[src/rtl/riscp_pkg.sv]
// Shared constants and types for the 16-bit RISC datapath.
package riscp_pkg;

  localparam int ADDR_W  = 16;
  localparam int INSTR_W = 16;

  localparam logic [ADDR_W-1:0] PC_STEP       = 16'd2;
  localparam logic [ADDR_W-1:0] RESET_PC      = 16'h0000;
  localparam logic [ADDR_W-1:0] RESET_PC_NEXT = RESET_PC + PC_STEP;

  typedef enum logic [1:0] {
    S_IDLE  = 2'd0,
    S_FETCH = 2'd1,
    S_VALID = 2'd2,
    S_DRAIN = 2'd3
  } fetch_state_t;

endpackage

[src/rtl/pc_incrementer.sv]
// Sequential PC increment, wrapping modulo 2^ADDR_W.
module pc_incrementer
  import riscp_pkg::*;
(
  input  logic [ADDR_W-1:0] pc,
  output logic [ADDR_W-1:0] pc_plus
);

  assign pc_plus = pc + PC_STEP;

endmodule

[src/rtl/pc_fetch.sv]
// Program counter and instruction fetch: req/ack to instruction memory,
// valid/ready to decode, with redirect taking priority in every state.
module pc_fetch
  import riscp_pkg::*;
(
  input  logic               clk,
  input  logic               rst,
  input  logic               redirect_valid,
  input  logic [ADDR_W-1:0]  redirect_pc,
  output logic               imem_req,
  output logic [ADDR_W-1:0]  imem_addr,
  input  logic               imem_ack,
  input  logic [INSTR_W-1:0] imem_rdata,
  output logic               if_valid,
  input  logic               if_ready,
  output logic [INSTR_W-1:0] if_instr,
  output logic [ADDR_W-1:0]  if_pc,
  output logic [ADDR_W-1:0]  if_pc_next
);

  fetch_state_t      state;
  logic [ADDR_W-1:0] pc;
  logic [ADDR_W-1:0] pc_plus;
  logic [ADDR_W-1:0] target;

  // Instructions are halfword aligned, so the target's bit 0 is ignored.
  assign target = redirect_pc & ~ADDR_W'(1);

  pc_incrementer u_inc (
    .pc      (pc),
    .pc_plus (pc_plus)
  );

  // NOTE: every register here uses non-blocking assignment so all updates
  // in one edge see the pre-edge values of pc, state and the outputs.
  always_ff @(posedge clk or posedge rst) begin
    if (rst) begin
      state      <= S_IDLE;
      pc         <= RESET_PC;
      imem_req   <= 1'b0;
      imem_addr  <= RESET_PC;
      if_valid   <= 1'b0;
      if_instr   <= '0;
      if_pc      <= RESET_PC;
      if_pc_next <= RESET_PC_NEXT;
    end else begin
      case (state)
        S_IDLE: begin
          state    <= S_FETCH;
          imem_req <= 1'b1;
          if (redirect_valid) begin
            pc        <= target;
            imem_addr <= target;
          end else begin
            imem_addr <= pc;
          end
        end

        S_FETCH: begin
          if (redirect_valid) begin
            pc <= target;
            // Unacked request must complete at its original address first.
            if (imem_ack) imem_addr <= target;
            else          state     <= S_DRAIN;
          end else if (imem_ack) begin
            state      <= S_VALID;
            imem_req   <= 1'b0;
            if_valid   <= 1'b1;
            if_instr   <= imem_rdata;
            if_pc      <= pc;
            if_pc_next <= pc_plus;
          end
        end

        S_VALID: begin
          if (redirect_valid) begin
            state     <= S_FETCH;
            pc        <= target;
            if_valid  <= 1'b0;
            imem_req  <= 1'b1;
            imem_addr <= target;
          end else if (if_ready) begin
            state     <= S_FETCH;
            pc        <= pc_plus;
            if_valid  <= 1'b0;
            imem_req  <= 1'b1;
            imem_addr <= pc_plus;
          end
        end

        S_DRAIN: begin
          if (redirect_valid) pc <= target;
          if (imem_ack) begin
            state     <= S_FETCH;
            imem_addr <= redirect_valid ? target : pc;
          end
        end

        default: state <= S_IDLE;
      endcase
    end
  end

endmodule
[config.mk]
export PLATFORM = asap7
export DESIGN_NAME = pc_fetch
export DESIGN_NICKNAME = d
export VERILOG_FILES = /design/src/rtl/riscp_pkg.sv /design/src/rtl/pc_incrementer.sv /design/src/rtl/pc_fetch.sv
export SDC_FILE = /design/constraint.sdc
export NUM_CORES = 1
export LEC_CHECK = 0
export ABC_AREA = 1
export BUFFER_PORTS_ARGS = -buffer_cell BUFx2_ASAP7_75t_R
export CAP_MARGIN = 20
export CORE_MARGIN = 1
export CORE_UTILIZATION = 36
export CORNER = BC
export CTS_BUF_LIST = BUFx2_ASAP7_75t_R BUFx4_ASAP7_75t_R BUFx8_ASAP7_75t_R
export DETAILED_ROUTE_END_ITERATION = 12
export GPL_TIMING_DRIVEN = 0
export PLACE_DENSITY_LB_ADDON = 0.25
export SYNTH_ARGS = -nofsm -noshare
export SYNTH_HDL_FRONTEND = slang
export SYNTH_SLANG_ARGS = --single-unit
[constraint.sdc]
# times in ps, capacitances in fF
create_clock -name clk -period 410 [get_ports clk]
set_input_delay 41 -clock clk [delete_from_list [all_inputs] [get_ports clk]]
set_output_delay 41 -clock clk [all_outputs]
set_load 0.5 [all_outputs]
==> impl_metrics.py, run 1 <==
metrics = {
    "floorplanning": {
        "fp-row-count": 51,
        "fp.coreArea_um2": 193,
        "num_io_pins": 103,
        "die_area_um2": 257,
        "die_y_um": 16.0,
        "initial_core_util": 0.368,
        "die_x_um": 16.0,
    },
    "timing": {
        "grt_setup_unrepaired": "false",
        "fin_ws_ps": 190,
        "period_needed_ps": 220,
        "worst_pin_slew_ps": 76.6,
        "slew_viol_final": 0,
        "setup_viol": 0,
        "hold_viol": 0,
        "tns_ps": 0,
        "hold_slack_ps": 3.46,
        "period_share": 0.536,
        "fmax_mhz": 4550,
        "relSlewSlack": 0.760,
        "fin_skew_ps": 3.76,
    },
    "layout": {
        "seqCellArea_um2": 31.5,
        "multiInputGateArea_um2": 32.5,
        "fillCellCount": 1022,
        "final_cell_count_no_fill": 839,
        "num_antenna_cells": 0,
        "final_nets": 769,
        "drive_gt1_frac": 0.290,
        "area_growth_pct": 23.4,
    },
    "clock_tree": {
        "clk_pin_slew_worst_paths_ps": 19,
        "cts_setup_buffers": 0,
        "cts_made_buffers": 9,
        "clock_latency_ps": 49,
        "cts_root_buffer": "BUFx4",
        "cts_buffer_depth": 2,
        "clock-sinks": 83,
        "post_cts_resized": 0,
        "cts_tree": "built",
        "cts-htree-levels": 3,
    },
    "route": {
        "antenna_left": 0,
        "wire_per_inst_um": 1.91,
        "drc_errors": 0,
        "via_per_inst": 6.18,
        "firstDrtPassIters": 3,
        "dr.first_iter.drc_count": 79,
        "wl_um": 1600,
        "m3_length_um": 767,
        "wirelength_m2_um": 642,
        "vias": 5181,
        "wl_m4_um": 134,
    },
    "yosys": {
        "synth_commonest_cells": "INVx1 (98), DFFASRHQNx1 (83), NOR2x1 (78), AO21x1 (69), AOI21x1 (38)",
        "synth_cells": 531,
        "yosysSeqAreaShare": 0.444,
        "yosysWarnings": 1,
        "synth_seq_cells": 83,
        "synth.cell_area_um2": 70.9,
        "yosys.cell_count.top_type": "INVx1",
        "ys_async_sr_fraction": 1.00,
        "synth_ff_type": "DFFASRHQNx1",
        "yosys.area.top_type_share": 0.444,
        "synth.distinct_cells": 30,
        "postSynthAreaPerCell_um2": 0.134,
        "synth_area_leaders": "DFFASRHQNx1 (44%), NOR2x1 (9.6%), AO21x1 (8.5%), AOI21x1 (6.3%), INVx1 (6.0%)",
        "synth_top_area_cell": "DFFASRHQNx1",
    },
    "critical_path": {
        "crit_buf_inv": 4,
        "path_delay_family": "buffers and inverters",
        "slowest_delay_ps": 51,
        "path_class": "reg -> reg",
        "timing.critical_path.cells": "INVx1, NOR2x1, AND3x1, BUFx3, INVx3, BUFx3, AO21x1, OAI21x1",
        "cp-end-kind": "register",
        "cp_data_arrival_time_ps": 254,
        "crit_slowest_cell": "DFFASRHQNx1",
        "start_kind": "register",
        "cp.required_ps": 445,
        "rr_startpoint": "state[1]",
        "critical_path.max_fanout": 10,
        "cp_common_cell": "BUFx3",
        "crit_start": "state[1]",
    },
    "placement": {
        "placed_cells": 818,
        "io_buffers": 101,
        "hpwl_um": 1270,
        "dpl_worst_slack_ps": 195,
        "gp_congestion": 0.583,
    },
    "hold_path": {
        "min_from": "imem_rdata[11]",
        "min_path_type": "in -> reg",
    },
    "power_and_ir_drop": {
        "power_leakage_nw": 40.0,
        "clkPwrFrac": 0.129,
        "p_sw_frac": 0.377,
        "power_frac_comb": 0.475,
        "powerDensity_mw_per_mm2": 16800,
        "power.switching_mw": 0.553,
        "vdd_drop_max_v": 0.00295,
        "pwr-share-seq": 0.396,
        "power.internal_mw": 0.914,
        "total_power_mw": 1.47,
    },
    "global_routing": {
        "first_global_vias": 5061,
        "grt_usage": 0.0772,
        "grt_max_degree": 39,
        "grt_pass1_wl_um": 2540,
        "gr-total-overflow": 0,
    },
    "run_status": {
        "outcome": "finished clean",
    },
    "flow_run": {
        "max_cap_viol_count": 0,
    },
}
[repair_timing]
item / CTS / global route
hold buffers: 0 / 5
endpoints found under the setup margin: 0 / 0
endpoints found under the hold margin: 0 / 5
[worst paths after layout]
check	slack (ps)	cells after the start	end
setup / recovery	190	8	if_pc_next[15]
hold / removal	3	2	if_instr[11]
hold reg to reg	38	1	if_pc_next[11]
max in group asynchronous	325	4	if_pc_next[12]
setup reg to reg	190	8	if_pc_next[15]
min in group asynchronous	4	2	if_instr[13]
[state kept, by name, indices dropped and copies added (netlist names)]
| register | cells |
|---|---|
| if_instr | 16 |
| if_pc | 16 |
| imem_addr | 16 |
| pc | 16 |
| if_pc_next | 15 |
| state | 2 |
| if_valid | 1 |
| imem_req | 1 |
[layout make-up]
| class | count | share of cell area |
|---|---|---|
| multi-input combinational | 320 | 0.371 |
| sequential | 83 | 0.360 |
| timing repair buffer | 108 | 0.0957 |
| inverter | 100 | 0.0507 |
| tie | 83 | 0.0415 |
| tap | 102 | 0.0340 |
| buffer | 27 | 0.0283 |
| clock buffer | 12 | 0.0153 |
| clock inverter | 4 | 0.00333 |
[layout by cell type (no fill, tap or decap), drive strengths merged]
master / instances
OR4: 1
AO22: 11
AO21: 69
OAI21: 27
AND3: 5
AOI22: 4
AO31: 1
NOR2: 80
INV: 104
AND2: 36
OA21: 11
DFFASRHQN: 83
BUF: 147
NAND2: 19
TIEHI: 83
AOI221: 1
NOR3: 2
XOR2: 6
AOI21: 38
NAND3: 6
OA22: 2
AOI211: 1
[logic make-up after synthesis]
family / share of synthesized area
other cells: 0.000617
xor+xnor: 0.0136
compound gates: 0.249
simple gates: 0.196
buf+inv: 0.0973
flops: 0.444
[through the flow]
stage	area (um^2)	utilization
after floorplan	74.5	-
after global placement	84.8	0.440
after detailed placement	85.5	0.444
after CTS	87.1	0.452
after global routing	87.5	0.454
final	87.5	0.454
[worst register-to-register path, stage delays in order, from the launching register on]
cell,delay [ps]
DFFASRHQNx1,51
INVx1,16
NOR2x1,29
AND3x1,26
BUFx3,19
INVx3,14
BUFx3,24
AO21x1,21
OAI21x1,6
[power groups by stage]
| stage | Sequential [mW] | Combinational, mW | Clock, mW |
|---|---|---|---|
| 3_5_place_dp | 0.591 | 0.699 | 0 |
| 5_1_grt | 0.590 | 0.738 | 0.204 |
| 3_3_place_gp | 0.592 | 0.691 | 0 |
| 2_1_floorplan | 0.581 | 0.503 | 0 |
| 6_report | 0.582 | 0.697 | 0.189 |
| 4_1_cts | 0.582 | 0.704 | 0.195 |
[routing by layer]
metal	up-vias	share of wire	global-route usage
M7	-	0	0
M6	0	0	0
M5	0	0.037	0.0275
M4	61	0.084	0.0213
M3	281	0.48	0.152
M2	2851	0.40	0.177
M1	1988	-	-
Power figures use the tool's default switching activity.
==> inputs of run 2 (changes only) <==
--- a/config.mk
+++ b/config.mk
@@ -5,7 +5,7 @@
 export SDC_FILE = /design/constraint.sdc
 export NUM_CORES = 1
 export LEC_CHECK = 0
-export ABC_AREA = 1
+export ABC_AREA = 0
 export BUFFER_PORTS_ARGS = -buffer_cell BUFx2_ASAP7_75t_R
 export CAP_MARGIN = 20
 export CORE_MARGIN = 1
==> constraint.sdc (replaced) <==
# times in ps, capacitances in fF
create_clock -name clk -period 180 [get_ports clk]
set_input_delay 18 -clock clk [delete_from_list [all_inputs] [get_ports clk]]
set_output_delay 18 -clock clk [all_outputs]
set_load 0.5 [all_outputs]
==> impl_metrics.py, run 2 <==
metrics = {
    "run_status": {
        "outcome": "complete, but fails checks",
        "violations": "setup timing",
    },
    "timing": {
        "tns_ps": -722,
        "fin_ws_ps": -36.0,
        "setup_viol": 38,
        "period_needed_ps": 216,
        "relSlewSlack": 0.832,
        "slew_viol_final": 0,
        "grt_setup_unrepaired": "true",
        "period_share": 1.20,
        "hold_viol": 0,
        "fin_skew_ps": 3.28,
        "worst_pin_slew_ps": 53.7,
        "fmax_mhz": 4630,
    },
    "layout": {
        "drive_gt1_frac": 0.465,
        "num_antenna_cells": 0,
        "final_nets": 863,
        "final_cell_mix": "BUFx2 (166), INVx1 (85), DFFASRHQNx1 (83), TIEHIx1 (83), OA21x2 (64)",
        "layout_commonest_cell": "BUFx2",
        "area_growth_pct": 37.5,
    },
    "yosys": {
        "synth_area_leaders": "DFFASRHQNx1 (44%), OA21x2 (9.1%), OR3x1 (6.1%), INVx1 (5.4%), NAND2x1 (3.9%)",
        "yosys.cell_count.top_type": "INVx1",
        "synth.distinct_cells": 32,
        "synth_commonest_cells": "INVx1 (88), DFFASRHQNx1 (83), OA21x2 (64), OR3x1 (50), BUFx2 (36)",
        "synth.cell_area_um2": 71.7,
        "synth_cells": 530,
        "yosysSeqAreaShare": 0.439,
        "yosysWarnings": 1,
        "postSynthAreaPerCell_um2": 0.135,
        "ys_async_sr_fraction": 1.00,
        "synth_ff_type": "DFFASRHQNx1",
        "synth_top_area_cell": "DFFASRHQNx1",
        "yosys.area.top_type_share": 0.439,
        "synth_seq_cells": 83,
    },
    "clock_tree": {
        "cts_made_buffers": 9,
        "clock-sinks": 83,
        "cts_tree": "built",
        "clock_latency_ps": 49,
        "cts_root_buffer": "BUFx4",
        "cts_buffer_depth": 2,
        "cts-htree-levels": 3,
        "clk_pin_slew_worst_paths_ps": 19,
    },
    "route": {
        "via_per_inst": 6.71,
        "vias": 6260,
        "firstDrtPassIters": 4,
        "drc_errors": 0,
        "wl_um": 1970,
        "antenna_left": 0,
        "wire_per_inst_um": 2.11,
        "dr.first_iter.drc_count": 125,
    },
    "floorplanning": {
        "fp.coreArea_um2": 193,
        "die_x_um": 16.1,
        "die_y_um": 16.1,
        "initial_core_util": 0.371,
        "num_io_pins": 103,
        "fp-row-count": 51,
        "die_area_um2": 260,
    },
    "power_and_ir_drop": {
        "power_leakage_nw": 56.5,
        "vdd_drop_max_v": 0.00595,
        "total_power_mw": 2.54,
        "powerDensity_mw_per_mm2": 25800,
    },
    "critical_path": {
        "cp_data_arrival_time_ps": 251,
        "cp.required_ps": 215,
        "cp-end-kind": "register",
        "start_kind": "register",
        "path_class": "reg -> reg",
        "critical_path.max_fanout": 6,
    },
    "placement": {
        "gp_congestion": 0.620,
        "dpl_worst_slack_ps": -44.2,
        "io_buffers": 101,
        "hpwl_um": 1390,
    },
    "global_routing": {
        "gr-total-overflow": 0,
        "grt_max_degree": 44,
        "grt_pass1_wl_um": 2970,
        "first_global_vias": 5779,
        "grt_usage": 0.0901,
    },
    "hold_path": {
        "min_path_type": "in -> reg",
    },
    "flow_run": {
        "max_cap_viol_count": 0,
    },
}
==> run 2: cell types whose count changed in the layout (fill, tap and decap cells not counted), moves of 24 or more <==
| cell | change |
|---|---|
| OR3x1 | +47 |
| BUFx6f | +24 |
| AOI21x1 | -36 |
| AO21x1 | -38 |
| BUFx3 | +36 |
| OA21x2 | +53 |
| BUFx2 | +49 |
| NOR2x1 | -68 |
==> run 2: layout make-up <==
class,instances,area (um^2)
Timing Repair Buffer,204,17.2
Buffer,42,4.45
Tap cell,102,2.97
Fill cell,1089,94.7
Sequential cell,83,31.5
Clock buffer,11,1.06
Tie cell,83,3.63
Clock inverter,5,0.452
Inverter,88,3.92
Multi-Input combinational cell,315,33.4
==> run 2: cell families after synthesis <==
family / count (synthesis) / synth area share
compound gates: 149 / 0.231
xor+xnor: 18 / 0.0409
buf+inv: 132 / 0.103
flops: 83 / 0.439
other cells: 1 / 0.000610
simple gates: 147 / 0.185
==> run 2: path summary, 6_finish.rpt <==
kind / cells after the start / slack (ps) / to / from
worst min register to register: 1 / 39 / imem_addr[13] / imem_addr[13]
worst max register to register: 7 / -36 / imem_addr[15] / pc[11]
min in group asynchronous: 5 / 6 / imem_addr[4] / rst
worst min-delay path: 4 / 3 / state[1] / imem_ack
max in group asynchronous: 6 / 121 / pc[13] / rst
worst max-delay path: 7 / -36 / imem_addr[15] / pc[11]
==> run 2: metal layers <==
metal	wire length [um]	vias to the layer above	GRT usage	share of wire
M4	217	84	0.0259	0.11
M1	-	2267	-	-
M5	63	0	0.0265	0.032
M2	710	3460	0.205	0.36
M3	979	449	0.182	0.50
M7	0	-	0	0
M6	0	0	0	0
==> run 2: repair_timing <==
item,in CTS,in global routing
hold buffers,44,0
cloned,3,0
setup endpoints to repair,81,79
endpoints found under the hold margin,75,0
pin swaps,38,31
setup buffers,34,23
resized for setup,53,15
==> run 2: worst max-delay path: stages, from the launching register on <==
cell         delay [ps]
DFFASRHQNx1          55
OR4x1                32
BUFx6f               15
OR4x1                27
BUFx6f               16
OAI21x1              10
AND3x1               23
OA31x2               21
==> run 2: where the power goes <==
group	total (mW)	internal (mW)	switching, mW
sequential	1.01	0.924	0.0876
combinational	1.12	0.619	0.496
clock	0.414	0.153	0.261
==> run 2: per-stage QoR <==
step | utilization | instances | hold WS, ps | area (um^2)
6_report | 0.510 | 933 | 2.93 | 98.6
5_1_grt | 0.510 | 933 | 0.195 | 98.6
4_1_cts | 0.499 | 914 | 0.157 | 96.4
3_5_place_dp | 0.449 | 817 | 35.8 | 86.7
3_3_place_gp | 0.445 | 815 | 35.9 | 86.1
2_1_floorplan | - | 612 | 20.6 | 75.7
==> inputs of run 3 (changes only) <==
--- a/config.mk
+++ b/config.mk
@@ -15,6 +15,7 @@
 export DETAILED_ROUTE_END_ITERATION = 12
 export GPL_TIMING_DRIVEN = 0
 export PLACE_DENSITY_LB_ADDON = 0.25
+export RECOVER_POWER = 100
 export SYNTH_ARGS = -nofsm -noshare
 export SYNTH_HDL_FRONTEND = slang
 export SYNTH_SLANG_ARGS = --single-unit
==> impl_metrics.py, run 3 (synthesized netlist as in run 2, its figures left out) <==
metrics = {
    "placement": {
        "io_buffers": 101,
        "dpl_worst_slack_ps": -44.2,
        "hpwl_um": 1390,
        "place_area_um2": 86.7,
        "gp_congestion": 0.620,
    },
    "global_routing": {
        "first_global_vias": 5779,
        "grt_usage": 0.0901,
        "grt_max_degree": 44,
        "grt_pass1_wl_um": 2970,
        "gr-total-overflow": 0,
    },
    "power_and_ir_drop": {
        "powerDensity_mw_per_mm2": 25900,
        "power_leakage_nw": 55.9,
        "vdd_drop_max_v": 0.00597,
    },
    "clock_tree": {
        "cts_root_buffer": "BUFx4",
        "cts_made_buffers": 9,
        "cts-htree-levels": 3,
        "clock_latency_ps": 49,
        "cts_tree": "built",
        "clk_pin_slew_worst_paths_ps": 19,
        "cts_buffer_depth": 2,
        "clock-sinks": 83,
    },
    "timing": {
        "period_share": 1.20,
        "setup_viol": 74,
        "slew_viol_final": 0,
        "period_needed_ps": 216,
        "worst_pin_slew_ps": 146,
        "hold_viol": 0,
        "grt_setup_unrepaired": "true",
        "fin_skew_ps": 3.21,
        "relSlewSlack": 0.543,
        "fin_ws_ps": -35.5,
        "fmax_mhz": 4640,
    },
    "route": {
        "wire_per_inst_um": 2.11,
        "drc_errors": 0,
        "dr.first_iter.drc_count": 120,
        "wl_um": 1970,
        "firstDrtPassIters": 4,
        "via_per_inst": 6.75,
        "vias": 6299,
        "antenna_left": 0,
    },
    "critical_path": {
        "critical_path.max_fanout": 6,
        "crit_slowest_cell": "DFFASRHQNx1",
        "cp-end-kind": "register",
        "start_kind": "register",
        "cp_data_arrival_time_ps": 251,
        "timing.critical_path.cells": "OR4x1, BUFx6f, OR4x1, BUFx6f, OAI21x1, AND3x1, OA31x2",
        "path_class": "reg -> reg",
        "path_delay_family": "simple AND/OR/NAND/NOR gates",
        "crit_buf_inv": 2,
        "cp.required_ps": 216,
        "slowest_delay_ps": 55,
    },
    "run_status": {
        "outcome": "complete, but fails checks",
        "violations": "setup timing",
    },
    "layout": {
        "drive_gt1_frac": 0.463,
        "num_antenna_cells": 0,
        "area_growth_pct": 36.8,
        "layout_commonest_cell": "BUFx2",
        "fin_area_um2": 98.1,
        "final_cell_mix": "BUFx2 (168), INVx1 (85), DFFASRHQNx1 (83), TIEHIx1 (83), OA21x2 (64)",
        "final_nets": 863,
    },
    "hold_path": {
        "min_path_type": "in -> reg",
    },
    "floorplanning": {
        "fp-row-count": 51,
        "die_y_um": 16.1,
        "fp.coreArea_um2": 193,
        "num_io_pins": 103,
        "initial_core_util": 0.371,
        "die_x_um": 16.1,
        "die_area_um2": 260,
    },
    "flow_run": {
        "max_cap_viol_count": 0,
    },
}
[run 3: power breakdown]
group          internal [mW]  leakage (nW)  switching, mW  total [mW]
sequential             0.925          9.91         0.0876        1.01
clock                  0.153          1.11          0.261       0.414
combinational          0.615          44.8          0.495        1.11
[run 3: worst paths after layout]
path,depth (start not counted),end,start,slack (ps)
setup / recovery,7,imem_addr[15],pc[11],-36
min in group asynchronous,5,imem_addr[4],rst,33
setup reg to reg,7,imem_addr[15],pc[11],-36
max in group asynchronous,6,if_pc_next[8],rst,32
hold reg to reg,1,imem_addr[8],imem_addr[8],39
hold / removal,4,state[1],imem_ack,3
[run 3: cell type report]
cell class	instances	area, um^2
Buffer	42	4.45
Fill cell	1088	95.3
Clock buffer	11	1.06
Clock inverter	5	0.452
Tap cell	102	2.97
Multi-Input combinational cell	315	33.4
Sequential cell	83	31.5
Tie cell	83	3.63
Timing Repair Buffer	204	16.7
Inverter	88	3.92
[run 3: timing repair]
| action | CTS | global route |
|---|---|---|
| endpoints found under the setup margin | 81 | 79 |
| resized for setup | 53 | 15 |
| cloned | 3 | 0 |
| hold buffers | 44 | 0 |
| pin swaps | 38 | 31 |
| setup buffers | 34 | 23 |
| endpoints found under the hold margin | 75 | 0 |
[run 3: tightest hold or removal path, stage by stage]
cell     delay [ps]
BUFx2            11
BUFx2            14
OA21x2           16
OAI22x1           6
[run 3: through the flow]
| step | TNS (ps) | instances | util | power (mW) | hold WS (ps) |
|---|---|---|---|---|---|
| after floorplan | -363 | 612 | - | 1.70 | 20.6 |
| after global placement | -1582 | 815 | 0.445 | 2.03 | 35.9 |
| after detailed placement | -1635 | 817 | 0.449 | 2.04 | 35.8 |
| after CTS | -861 | 914 | 0.499 | 2.54 | 0.157 |
| after global routing | -1060 | 933 | 0.507 | 2.63 | 0.195 |
| final | -857 | 933 | 0.507 | 2.54 | 3.23 |
[run 3: layer usage]
metal	track usage	wire (um)
M7	0	0
M6	0	0
M5	0.0265	69
M4	0.0259	211
M3	0.182	974
M2	0.205	711
